### src/rtl/uart_cmd_parser_pkg.sv
// Shared types and constants for the UART command frame parser.
package uart_cmd_parser_pkg;

  localparam int unsigned BYTE_W = 8;
  localparam int unsigned DATA_W = 16;
  localparam int unsigned CODE_W = 2;

  localparam logic [BYTE_W-1:0] HEADER = 8'hAA;

  localparam int unsigned TIMEOUT_CYCLES = 50000;

  localparam logic [DATA_W-1:0] ON_TIME_MAX     = 16'd400;
  localparam logic [DATA_W-1:0] ON_TIME_DEFAULT = 16'd0;
  localparam logic [DATA_W-1:0] PERIOD_DEFAULT  = 16'd10000;

  localparam logic [BYTE_W-1:0] CMD_ON_TIME = 8'h01;
  localparam logic [BYTE_W-1:0] CMD_PERIOD  = 8'h02;
  localparam logic [BYTE_W-1:0] CMD_ENABLE  = 8'h03;

  localparam logic [CODE_W-1:0] ERR_NONE    = 2'd0;
  localparam logic [CODE_W-1:0] ERR_CHK     = 2'd1;
  localparam logic [CODE_W-1:0] ERR_TIMEOUT = 2'd2;
  localparam logic [CODE_W-1:0] ERR_CMD     = 2'd3;

  typedef enum logic [2:0] {
    ST_IDLE    = 3'd0,
    ST_CMD     = 3'd1,
    ST_DATA_LO = 3'd2,
    ST_DATA_HI = 3'd3,
    ST_CHECK   = 3'd4
  } state_e;

  // Counter width able to hold values 0..n-1 (at least one bit).
  function automatic int unsigned cnt_width(input int unsigned n);
    return (n > 1) ? $clog2(n) : 1;
  endfunction

endpackage

### src/rtl/uart_cmd_parser_byte_timeout.sv
// Inter-byte watchdog: flags when a frame stalls for CYCLES clocks.
module uart_cmd_parser_byte_timeout
  import uart_cmd_parser_pkg::*;
#(
  parameter int unsigned CYCLES = TIMEOUT_CYCLES
) (
  input  logic clk,
  input  logic rst_n,
  input  logic clear,
  input  logic run,
  output logic expire_c
);

  localparam int unsigned CW = cnt_width(CYCLES);
  localparam logic [CW-1:0] LIMIT = CW'(CYCLES - 1);

  logic [CW-1:0] cnt_q;
  logic [CW-1:0] cnt_d;

  // A byte always beats a coincident expiry, so clear masks the strobe.
  assign expire_c = run && !clear && (cnt_q == LIMIT);

  // Next count: reset on byte, idle or expiry, otherwise increment.
  always_comb begin
    cnt_d = cnt_q;
    if (clear || !run || expire_c) begin
      cnt_d = '0;
    end else begin
      cnt_d = cnt_q + CW'(1);
    end
  end

  // Counter register.
  always_ff @(posedge clk or negedge rst_n) begin
    if (!rst_n) begin
      cnt_q <= '0;
    end else begin
      cnt_q <= cnt_d;
    end
  end

endmodule

### src/rtl/uart_cmd_parser.sv
// Assembles 5-byte command frames from the UART byte stream and applies
// validated commands to the interrupter settings registers.
module uart_cmd_parser
  import uart_cmd_parser_pkg::*;
#(
  parameter int unsigned TIMEOUT_CYCLES = uart_cmd_parser_pkg::TIMEOUT_CYCLES
) (
  input  logic        clk,
  input  logic        rst_n,
  input  logic [7:0]  byte_in,
  input  logic        byte_valid,
  output logic [15:0] on_time,
  output logic [15:0] period,
  output logic        out_en,
  output logic        cmd_ok,
  output logic        err,
  output logic [1:0]  err_code
);

  state_e              state_q, state_d;
  logic [BYTE_W-1:0]   cmd_q, cmd_d;
  logic [BYTE_W-1:0]   lo_q, lo_d;
  logic [BYTE_W-1:0]   hi_q, hi_d;
  logic [DATA_W-1:0]   on_time_q, on_time_d;
  logic [DATA_W-1:0]   period_q, period_d;
  logic                out_en_q, out_en_d;
  logic                cmd_ok_q, cmd_ok_d;
  logic                err_q, err_d;
  logic [CODE_W-1:0]   err_code_q, err_code_d;

  logic                expire_c;
  logic [BYTE_W-1:0]   chk_c;
  logic [DATA_W-1:0]   data_c;

  assign chk_c  = cmd_q ^ lo_q ^ hi_q;
  assign data_c = {hi_q, lo_q};

  uart_cmd_parser_byte_timeout #(
    .CYCLES (TIMEOUT_CYCLES)
  ) u_timeout (
    .clk      (clk),
    .rst_n    (rst_n),
    .clear    (byte_valid),
    .run      (state_q != ST_IDLE),
    .expire_c (expire_c)
  );

  // Frame sequencing, validation and register update.
  always_comb begin
    state_d    = state_q;
    cmd_d      = cmd_q;
    lo_d       = lo_q;
    hi_d       = hi_q;
    on_time_d  = on_time_q;
    period_d   = period_q;
    out_en_d   = out_en_q;
    err_code_d = err_code_q;
    cmd_ok_d   = 1'b0;
    err_d      = 1'b0;

    if (byte_valid) begin
      case (state_q)
        ST_IDLE: begin
          if (byte_in == HEADER) state_d = ST_CMD;
        end
        ST_CMD: begin
          cmd_d   = byte_in;
          state_d = ST_DATA_LO;
        end
        ST_DATA_LO: begin
          lo_d    = byte_in;
          state_d = ST_DATA_HI;
        end
        ST_DATA_HI: begin
          hi_d    = byte_in;
          state_d = ST_CHECK;
        end
        ST_CHECK: begin
          state_d = ST_IDLE;
          if (byte_in != chk_c) begin
            err_d      = 1'b1;
            err_code_d = ERR_CHK;
          end else begin
            case (cmd_q)
              CMD_ON_TIME: begin
                on_time_d = (data_c > ON_TIME_MAX) ? ON_TIME_MAX : data_c;
                cmd_ok_d  = 1'b1;
              end
              CMD_PERIOD: begin
                if (data_c == '0) begin
                  err_d      = 1'b1;
                  err_code_d = ERR_CMD;
                end else begin
                  period_d = data_c;
                  cmd_ok_d = 1'b1;
                end
              end
              CMD_ENABLE: begin
                out_en_d = lo_q[0];
                cmd_ok_d = 1'b1;
              end
              default: begin
                err_d      = 1'b1;
                err_code_d = ERR_CMD;
              end
            endcase
          end
        end
        default: state_d = ST_IDLE;
      endcase
    end else if (expire_c) begin
      state_d    = ST_IDLE;
      err_d      = 1'b1;
      err_code_d = ERR_TIMEOUT;
    end
  end

  // State and settings registers.
  always_ff @(posedge clk or negedge rst_n) begin
    if (!rst_n) begin
      state_q    <= ST_IDLE;
      cmd_q      <= '0;
      lo_q       <= '0;
      hi_q       <= '0;
      on_time_q  <= ON_TIME_DEFAULT;
      period_q   <= PERIOD_DEFAULT;
      out_en_q   <= 1'b0;
      cmd_ok_q   <= 1'b0;
      err_q      <= 1'b0;
      err_code_q <= ERR_NONE;
    end else begin
      state_q    <= state_d;
      cmd_q      <= cmd_d;
      lo_q       <= lo_d;
      hi_q       <= hi_d;
      on_time_q  <= on_time_d;
      period_q   <= period_d;
      out_en_q   <= out_en_d;
      cmd_ok_q   <= cmd_ok_d;
      err_q      <= err_d;
      err_code_q <= err_code_d;
    end
  end

  assign on_time  = on_time_q;
  assign period   = period_q;
  assign out_en   = out_en_q;
  assign cmd_ok   = cmd_ok_q;
  assign err      = err_q;
  assign err_code = err_code_q;

endmodule

### config.mk
export PLATFORM = ihp-sg13g2
export DESIGN_NAME = uart_cmd_parser
export DESIGN_NICKNAME = d
export VERILOG_FILES = /design/src/rtl/uart_cmd_parser_pkg.sv /design/src/rtl/uart_cmd_parser_byte_timeout.sv /design/src/rtl/uart_cmd_parser.sv
export SDC_FILE = /design/constraint.sdc
export NUM_CORES = 1
export LEC_CHECK = 0
export ABC_CLOCK_PERIOD_IN_PS = 1670
export BUFFER_PORTS_ARGS = -buffer_cell sg13g2_buf_2
export CORE_MARGIN = 22
export CORE_UTILIZATION = 51
export DETAILED_ROUTE_END_ITERATION = 10
export GPL_TIMING_DRIVEN = 1
export PLACE_DENSITY = 0.86
export SLEW_MARGIN = 15
export SYNTH_ARGS = -nofsm -noshare
export SYNTH_HDL_FRONTEND = slang
export SYNTH_SLANG_ARGS = --single-unit
export TNS_END_PERCENT = 20
### constraint.sdc
create_clock -name clk -period 1.67 [get_ports clk]
set_input_delay 0.4175 -clock clk [delete_from_list [all_inputs] [get_ports clk]]
set_output_delay 0.4175 -clock clk [all_outputs]
set_load 0.03 [all_outputs]
# Word-level counts from Yosys, hierarchy flattened

Index checks and enable logic that the tools add are counted.

Flip-flop bits (word level): 80
Input bits: 11
Output and inout port bits: 37
Logic and storage cells: 73

Add/subtract/negate cells: 1
Order comparisons: 1
Eq/ne operators: 14
Multiplexer cells: 23
Bitwise operators: 4
Reductions and logical operators: 19

Operators by type and width:

| cell                    | number |
|---|---|
| $mux W16                | 2 |
| $add A16 B1 Y16 const B | 1 |
| $eq A16 B16 Y1 const B  | 1 |
| $eq A8 B2 Y1 const B    | 2 |
| $gt A16 B9 Y1 const B   | 1 |
| $logic_not A16 Y1       | 1 |
| $xor A8 B8 Y8           | 2 |
| $pmux W3 S4             | 1 |
| $reduce_and A4 Y1       | 3 |
| $mux W2                 | 5 |
| $mux W1                 | 9 |
| $mux W3                 | 3 |
| $eq A8 B1 Y1 const B    | 1 |
| $eq A8 B8 Y1 const B    | 1 |
| $ne A8 B8 Y1            | 1 |
| $reduce_and A2 Y1       | 4 |
| $eq A3 B2 Y1 const B    | 2 |
| $reduce_and A5 Y1       | 1 |
| $ne A4 B4 Y1 const B    | 1 |
| $pmux W1 S2             | 2 |
| $pmux W2 S2             | 1 |
| $eq A3 B1 Y1 const B    | 1 |
| $eq A3 B3 Y1 const B    | 1 |
| $logic_not A3 Y1        | 1 |
| other kinds (10)        | 14 |

# Depth between registers and ports, before layout

Gate-level depths: netlist (run 1).

Word-level depth: 6
Gate-level depth with buffers: 7
Mapped depth without buffers: 6

# Hierarchy

A second synthesis (run 1) with hierarchy kept.

Cells, all modules: 318
Area total of the unflattened synthesis: 6495.5 sq um

Modules (own cells, without submodules):

| module                       | times used | cells an instance | area each (sq um) | sequential area each (sq um) |
|---|---|---|---|---|
| uart_cmd_parser              | 1          | 233               | 4915.2            | 2792.4 |
| uart_cmd_parser_byte_timeout | 1          | 85                | 1580.3            | 783.8 |

# Worst setup path before layout (run 1)

Ideal clock, no wire load.

Path kind: input to register
From: input port byte_in[6]
To: register period_q[11] (netlist: period[11])
Library setup time: 122 ps
Arrival: 1471 ps
Required time: 1548 ps
Path slack: 77 ps
Stages: 7
Buffers on the path: 1
Cells stage by stage: xor2_1 > xnor2_1 > nor4_2 > nand2_2 > nor3_2 > buf_8 > mux2_1

Longest elaborated chain between the ends: 3

RTL lines:

| element                            | RTL line               | source |
|---|---|---|
| start, declared                    | uart_cmd_parser.sv:10  | `input logic [7:0] byte_in,` |
| $ne A8 B8 Y1                       | uart_cmd_parser.sv:80  | `if (byte_in != chk_c) begin` |
| $not A1 Y1 (no source line)        | -                      |  |
| $reduce_and A5 Y1 (no source line) | -                      |  |
| end signal, assigned               | uart_cmd_parser.sv:137 | `period_q <= period_d;` |
| end, declared                      | uart_cmd_parser.sv:25  | `logic [DATA_W-1:0] period_q, period_d;` |

Every way passes these cells.
A chain may end at the register's enable or synchronous reset.

# Worst setup path in the final report (run 1)

From: register lo_q[0]
To: register period_q[11] (netlist: period[11])

Longest elaborated chain between the ends: 5
Elaborated cells on any way between the ends: 7
Those cells by class: eq/ne: 1; bitwise: 4; reduce/logical: 2

RTL lines:

| element                              | RTL line               | source |
|---|---|---|
| start, declared                      | uart_cmd_parser.sv:22  | `logic [BYTE_W-1:0] lo_q, lo_d;` |
| start signal, assigned               | uart_cmd_parser.sv:134 | `lo_q <= lo_d;` |
| $xor A8 B8 Y8 (2 in a row)           | uart_cmd_parser.sv:35  | `assign chk_c = cmd_q ^ lo_q ^ hi_q;` |
| $ne A8 B8 Y1                         | uart_cmd_parser.sv:80  |  |
| $not A1 Y1 (no source line)          | -                      |  |
| $reduce_and A5 Y1 (no source line) * | -                      |  |

Every way passes the cells marked *; elsewhere a longest branch is shown, timed or not.

==> results.cfg, run 1 <==
[power_and_ir_drop]
leakagePower_nw = 351.7
peakVddDrop_mv = 6.808
power_density_nw_per_um2 = 734.0

[drt]
wl_per_cell_um = 27.38
drc = 0
wl_metal4_um = 383
metal3_length_mm = 4.354
vias_per_cell = 6.152
drtPass1Iterations = 4
drt-initial-drc-count = 184
ant_nets = 0
drt-metal2-wl_mm = 6.085
routed-via-count = 2436
wl_mm = 10.84

[final_layout]
fill_cells = 589
fin_area_sq_um = 7250
antennaDiodeCount = 0
area_growth_pct = 15.62
nets = 402
drive_gt1_share_pct = 19.70

[timing]
whs_ns = 0.2682
setup_viol = 0
drv_fanout = 1
slew_headroom_pct = 88.70
max_freq_ghz = 0.6909
tightestPinTransition_ns = 0.2832
rsz0062_at_grt = no
timing.final.hold_violations = 0
final_max_slew_viol_count = 0
setup_tns_ns = 0
layout_min_cycle_time_ns = 1.447
fin_worst_skew_ns = 0.004264
fin_crit_sh_pct = 86.67

[hold_path]
hp-class = input pin to asynchronous set/reset pin

[grt]
grt_util_metal4_pct = 0.2890
top_usage_layer = Metal2
grt_pass1_vias = 2633
metal3_usage_pct = 9.341
grt_first_pass_wirelength_mm = 17.27
grt_antenna_before_repair = 0
grt_max_degree = 17
track_usage_pct = 6.447
metal2_usage_pct = 17.17
grt.overflow.total = 0

[floorplanning]
rows = 29
ios = 48
die-area_sq_um = 23990
die_x_um = 154.9
die_h_um = 154.9
start_util_pct = 51.81
nWellTaps = 0
coreArea_sq_um = 12100

[logic_synthesis]
synth-xor-area-share_pct = 9.028
ys_seq_area_share_pct = 57.03
syn-cell-area_sq_um = 6271
synthCells = 305
yosysWarnings = 1
synth_compound_area_share_pct = 2.315
syn_avg_cell_area_sq_um = 20.56
yosysUniqueCellTypes = 31
synth_flop_cell = dfrbpq_1
synth_simple_gate_area_share_pct = 15.13
synth_comb_area_leader = simple AND/OR/NAND/NOR gates
synth_mux_area_share_pct = 12.99
synth_seq_cells = 73

[placement]
gp_congestion = 0.4994
dpl.hpwl_mm = 8.243
numPortBuffers = 40
postPlaceCellArea_sq_um = 6820

[critical_path]
worst_path_max_delay_cell = dfrbpq_1
rr_endpoint = period[11]
regToRegStartpoint = lo_q[0]
arrival_ns = 1.66
rrSetupSlack_ns = 0.22
ff2ff_path_depth = 7
end_kind = flop
worst-setup-path-type = flop to flop
critPathMaxStageDelay_ns = 0.24
cp-start-kind = flop
cp_top_family = simple AND/OR/NAND/NOR gates
path_cells = xor2_1, xnor2_1, nor4_2, nand2_2, nor3_2, buf_2, mux2_1
crit_fanout = 8
required_ns = 1.88
cp-startpoint = lo_q[0]
crit_buf_inv = 1

[clocking]
hold_buffers = 0
clock_latency_ns = 0.33
h-tree-depth = 4
post_cts_resized = 0
cts_sinks = 73
clockBufferDepth = 2
clock-root-buffer = buf_4
clkSlewWorstSetupHoldPaths_ns = 0.03
postCtsSetupRepairBufs = 0
cts_buffers = 17
cts_tree = built

[outcome]
status = finished, violations left
violations = fanout limit

[run]
maxCapViolCount = 0
## cells in the final DEF (no fill, tap or decap)
| master | netlist | final |
|---|---|---|
| nor3_2 | 1 | 1 |
| inv_1 | 17 | 24 |
| a21o_1 | 1 | 1 |
| or2_1 | 1 | 1 |
| xor2_1 | 18 | 18 |
| or3_2 | 1 | 1 |
| a21oi_1 | 3 | 3 |
| nand4_1 | 7 | 7 |
| buf_4 | 0 | 1 |
| nand2b_1 | 6 | 6 |
| tielo | 1 | 7 |
| nor2_1 | 25 | 25 |
| o21ai_1 | 10 | 10 |
| and4_2 | 1 | 1 |
| dfrbpq_1 | 73 | 73 |
| a221oi_1 | 1 | 1 |
| nor4_2 | 3 | 3 |
| mux2_2 | 9 | 9 |
| nand2_1 | 20 | 20 |
| nor3_1 | 6 | 6 |
| xnor2_1 | 21 | 21 |
| buf_8 | 1 | 16 |
| or3_1 | 2 | 2 |
| nand2_2 | 1 | 1 |
| mux2_1 | 35 | 35 |
| and3_1 | 4 | 4 |
| nor4_1 | 6 | 6 |
| buf_2 | 1 | 45 |
| nand3_1 | 7 | 7 |
| and2_1 | 10 | 10 |
| buf_1 | 12 | 30 |
| nor2b_1 | 1 | 1 |
## sequential cells by signal, indices dropped and copies added, names as in the netlist
signal and cells:
period 16, u_timeout.cnt_q 16, on_time 9, cmd_q 8, hi_q 8, lo_q 8, state_q 3, err_code 2
cmd_ok 1, err 1, out_en 1
## synth_stat cells (all sizes together), types with 4 or more instances
master / count / area share (%)
dfrbpq: 73 / 57
mux2: 44 / 13
nor2: 25 / 2.9
nand2: 21 / 2.5
xnor2: 21 / 4.9
xor2: 18 / 4.2
inv: 17 / 1.5
buf: 14 / 1.9
and2: 10 / 1.4
o21ai: 10 / 1.4
nor4: 9 / 2.1
nand3: 7 / 1.0
nand4: 7 / 1.2
nor3: 7 / 1.1
nand2b: 6 / 0.87
and3: 4 / 0.81
## worst max path at each step
stage	end	slack [ns]	depth (start not counted)
final	period[11]	0.22	7
after global routing	period[11]	0.13	7
after CTS	period[11]	0.22	7
after detailed placement	period[11]	0.008	8
after global placement	period[3]	0.06	8
after floorplan	period[11]	0.08	7
## kinds of logic after synthesis
family / count (synthesis)
buffers and inverters: 31
other: 1
AND/OR/NAND/NOR: 102
AO/OA/AOI/OAI: 15
multiplexers: 44
flip-flops: 73
XOR/XNOR: 39
## area by class of cell
cell class              count  area, sq um  area share (%)
flip-flops and latches     73         3576           49.32
multi-input cells         200         2475           34.13
repair buffers             75        626.0           8.634
clock buffers              17        391.9           5.405
inverters                  17        92.53           1.276
tie cells                   7        50.80          0.7007
clock inverters             7        38.10          0.5255
## stage by stage
step           power (mW)  worst slack, ns  std cells  utilization, %
2_1_floorplan       3.810          0.07684        311               -
3_3_place_gp        4.076          0.05719        372           56.36
3_5_place_dp        4.127         0.008143        372           56.36
4_1_cts             5.334           0.2189        396           59.91
5_1_grt             5.526           0.1293        396           59.91
6_report            5.322           0.2225        396           59.91
## layer usage
metal | share of wire [%] | vias up
Metal3 | 40 | 56
Metal5 | 0.17 | -
Metal1 | - | 1259
Metal2 | 56 | 1119
Metal4 | 3.5 | 2
## power by group
part           switching [mW]  internal [mW]  total [mW]
clock network           0.469          0.734        1.20
registers               0.255           2.85        3.10
logic                   0.526          0.489        1.01
total                    1.25           4.07        5.32
No activity file was read; power rests on OpenSTA's default activity.
==> run 2, diff against run 1 <==
--- a/config.mk
+++ b/config.mk
@@ -7,8 +7,10 @@
 export LEC_CHECK = 0
 export ABC_CLOCK_PERIOD_IN_PS = 1670
 export BUFFER_PORTS_ARGS = -buffer_cell sg13g2_buf_2
+export CELL_PAD_IN_SITES_DETAIL_PLACEMENT = 0
+export CELL_PAD_IN_SITES_GLOBAL_PLACEMENT = 1
 export CORE_MARGIN = 22
-export CORE_UTILIZATION = 51
+export CORE_UTILIZATION = 42
 export DETAILED_ROUTE_END_ITERATION = 10
 export GPL_TIMING_DRIVEN = 1
 export PLACE_DENSITY = 0.86
==> run 2 against run 1 <==
Effect of this change: the flow still finishes with violations (fanout limit); routed wire length decreased by 3.2%; die area increased by 15%; clock skew increased by 0.00073 ns; global-route usage decreased by 1.1 points; worst setup slack improved by 0.0066 ns; clock power about the same; first-iteration DRC count decreased by 39%; register-to-register slack about the same; power decreased by 0.27%; via count decreased by 2.8%; utilization decreased by 11 points; cell count increased by 0.76%.
==> results.cfg, run 2 (synthesis results as in run 1) <==
[drt]
vias_per_cell = 5.937
drtPass1Iterations = 4
drt-initial-drc-count = 112
ant_nets = 0
wl_mm = 10.49
wl_per_cell_um = 26.29
routed-via-count = 2369
drc = 0

[final_layout]
postLayoutCoreUtil_pct = 49.31
layout_common_cells = 73 x dfrbpq_1, 45 x buf_2, 35 x mux2_1
nets = 405
fin_area_sq_um = 7272
antennaDiodeCount = 0
stdcell_count = 399
fill_cells = 845
area_growth_pct = 15.97
layout_commonest_cell = dfrbpq_1
drive_gt1_share_pct = 19.55

[grt]
grt_max_degree = 17
grt_antenna_before_repair = 0
grt_pass1_vias = 2515
grt.overflow.total = 0
track_usage_pct = 5.373
grt_first_pass_wirelength_mm = 16.78

[outcome]
violations = fanout limit
status = finished, violations left

[placement]
numPortBuffers = 40
placed_cells = 375
gp_congestion = 0.5024
postPlaceCellArea_sq_um = 6842
place_ws_ns = 0.02589
dpl.hpwl_mm = 8.144

[timing]
fin_crit_sh_pct = 86.28
drv_fanout = 1
setup_viol = 0
layout_setup_ws_ns = 0.2291
setup_tns_ns = 0
tightestPinTransition_ns = 0.2608
fin_worst_skew_ns = 0.004994
final_max_slew_viol_count = 0
layout_min_cycle_time_ns = 1.441
max_freq_ghz = 0.6940
whs_ns = 0.3104
rsz0062_at_grt = no
slew_headroom_pct = 89.60
timing.final.hold_violations = 0

[power_and_ir_drop]
leakagePower_nw = 505.5
finalPower_mw = 5.308
power_density_nw_per_um2 = 729.8
peakVddDrop_mv = 15.30

[critical_path]
worst-setup-path-type = flop to flop
ff2ff_path_depth = 7
required_ns = 1.88
end_kind = flop
crit_fanout = 8
cp-start-kind = flop
arrival_ns = 1.66

[floorplanning]
ios = 48
die_h_um = 166.2
die_x_um = 166.2
nWellTaps = 0
coreArea_sq_um = 14750
start_util_pct = 42.52
rows = 32
die-area_sq_um = 27620

[hold_path]
holdPathStages = 2
hp-class = input pin to flop

[clocking]
hold_buffers = 0
post_cts_resized = 0
clock_latency_ns = 0.34
clock-root-buffer = buf_4
h-tree-depth = 4
clkSlewWorstSetupHoldPaths_ns = 0.03
postCtsSetupRepairBufs = 0
clockBufferDepth = 2
cts_buffers = 17
cts_tree = built
cts_sinks = 73

[run]
maxCapViolCount = 0
## run 2: changes by cell type in the layout (fill, tap and decap cells not counted)
cell   before  now
buf_1      30   33
## run 2: final timing paths
kind	startpoint	endpoint	slack [ns]
max	lo_q[0]	period[3]	0.23
min in group asynchronous	rst_n	cmd_ok	0.43
max in group asynchronous	rst_n	u_timeout.cnt_q[0]	0.91
min	byte_in[3]	cmd_q[3]	0.31
min reg2reg	err_code[0]	err_code[0]	0.31
max reg2reg	lo_q[0]	period[3]	0.23
## run 2: final cells by class
class                      count  area, sq um  area share, %
multi-input combinational    200         2475          34.03
clock buffer                  17        391.9          5.389
tie                            7        50.80         0.6986
inverter                      17        92.53          1.272
sequential                    73         3576          49.18
clock inverter                 7        38.10         0.5240
timing repair buffer          78        647.7          8.907
## run 2: metal layers
| layer | vias to the layer above | global-route usage (%) | share of wire, % | wire length, um |
|---|---|---|---|---|
| Metal1 | 1260 | - | - | - |
| Metal2 | 1086 | 13.91 | 56 | 5868 |
| Metal3 | 23 | 8.255 | 43 | 4506 |
| Metal4 | 0 | 0 | 1.1 | 115 |
| Metal5 | - | 0 | 0 | 0 |
## run 2: power breakdown
part	internal (mW)	switching (mW)	total, mW
Sequential	2.85	0.247	3.10
Clock	0.734	0.469	1.20
Combinational	0.491	0.517	1.01
## run 2: critical path: stages (launching register included)
cell      delay [ns]
dfrbpq_1        0.25
xor2_1          0.16
xnor2_1         0.11
nor4_2          0.21
nand2_2         0.10
nor3_2          0.12
buf_2           0.18
mux2_2          0.20
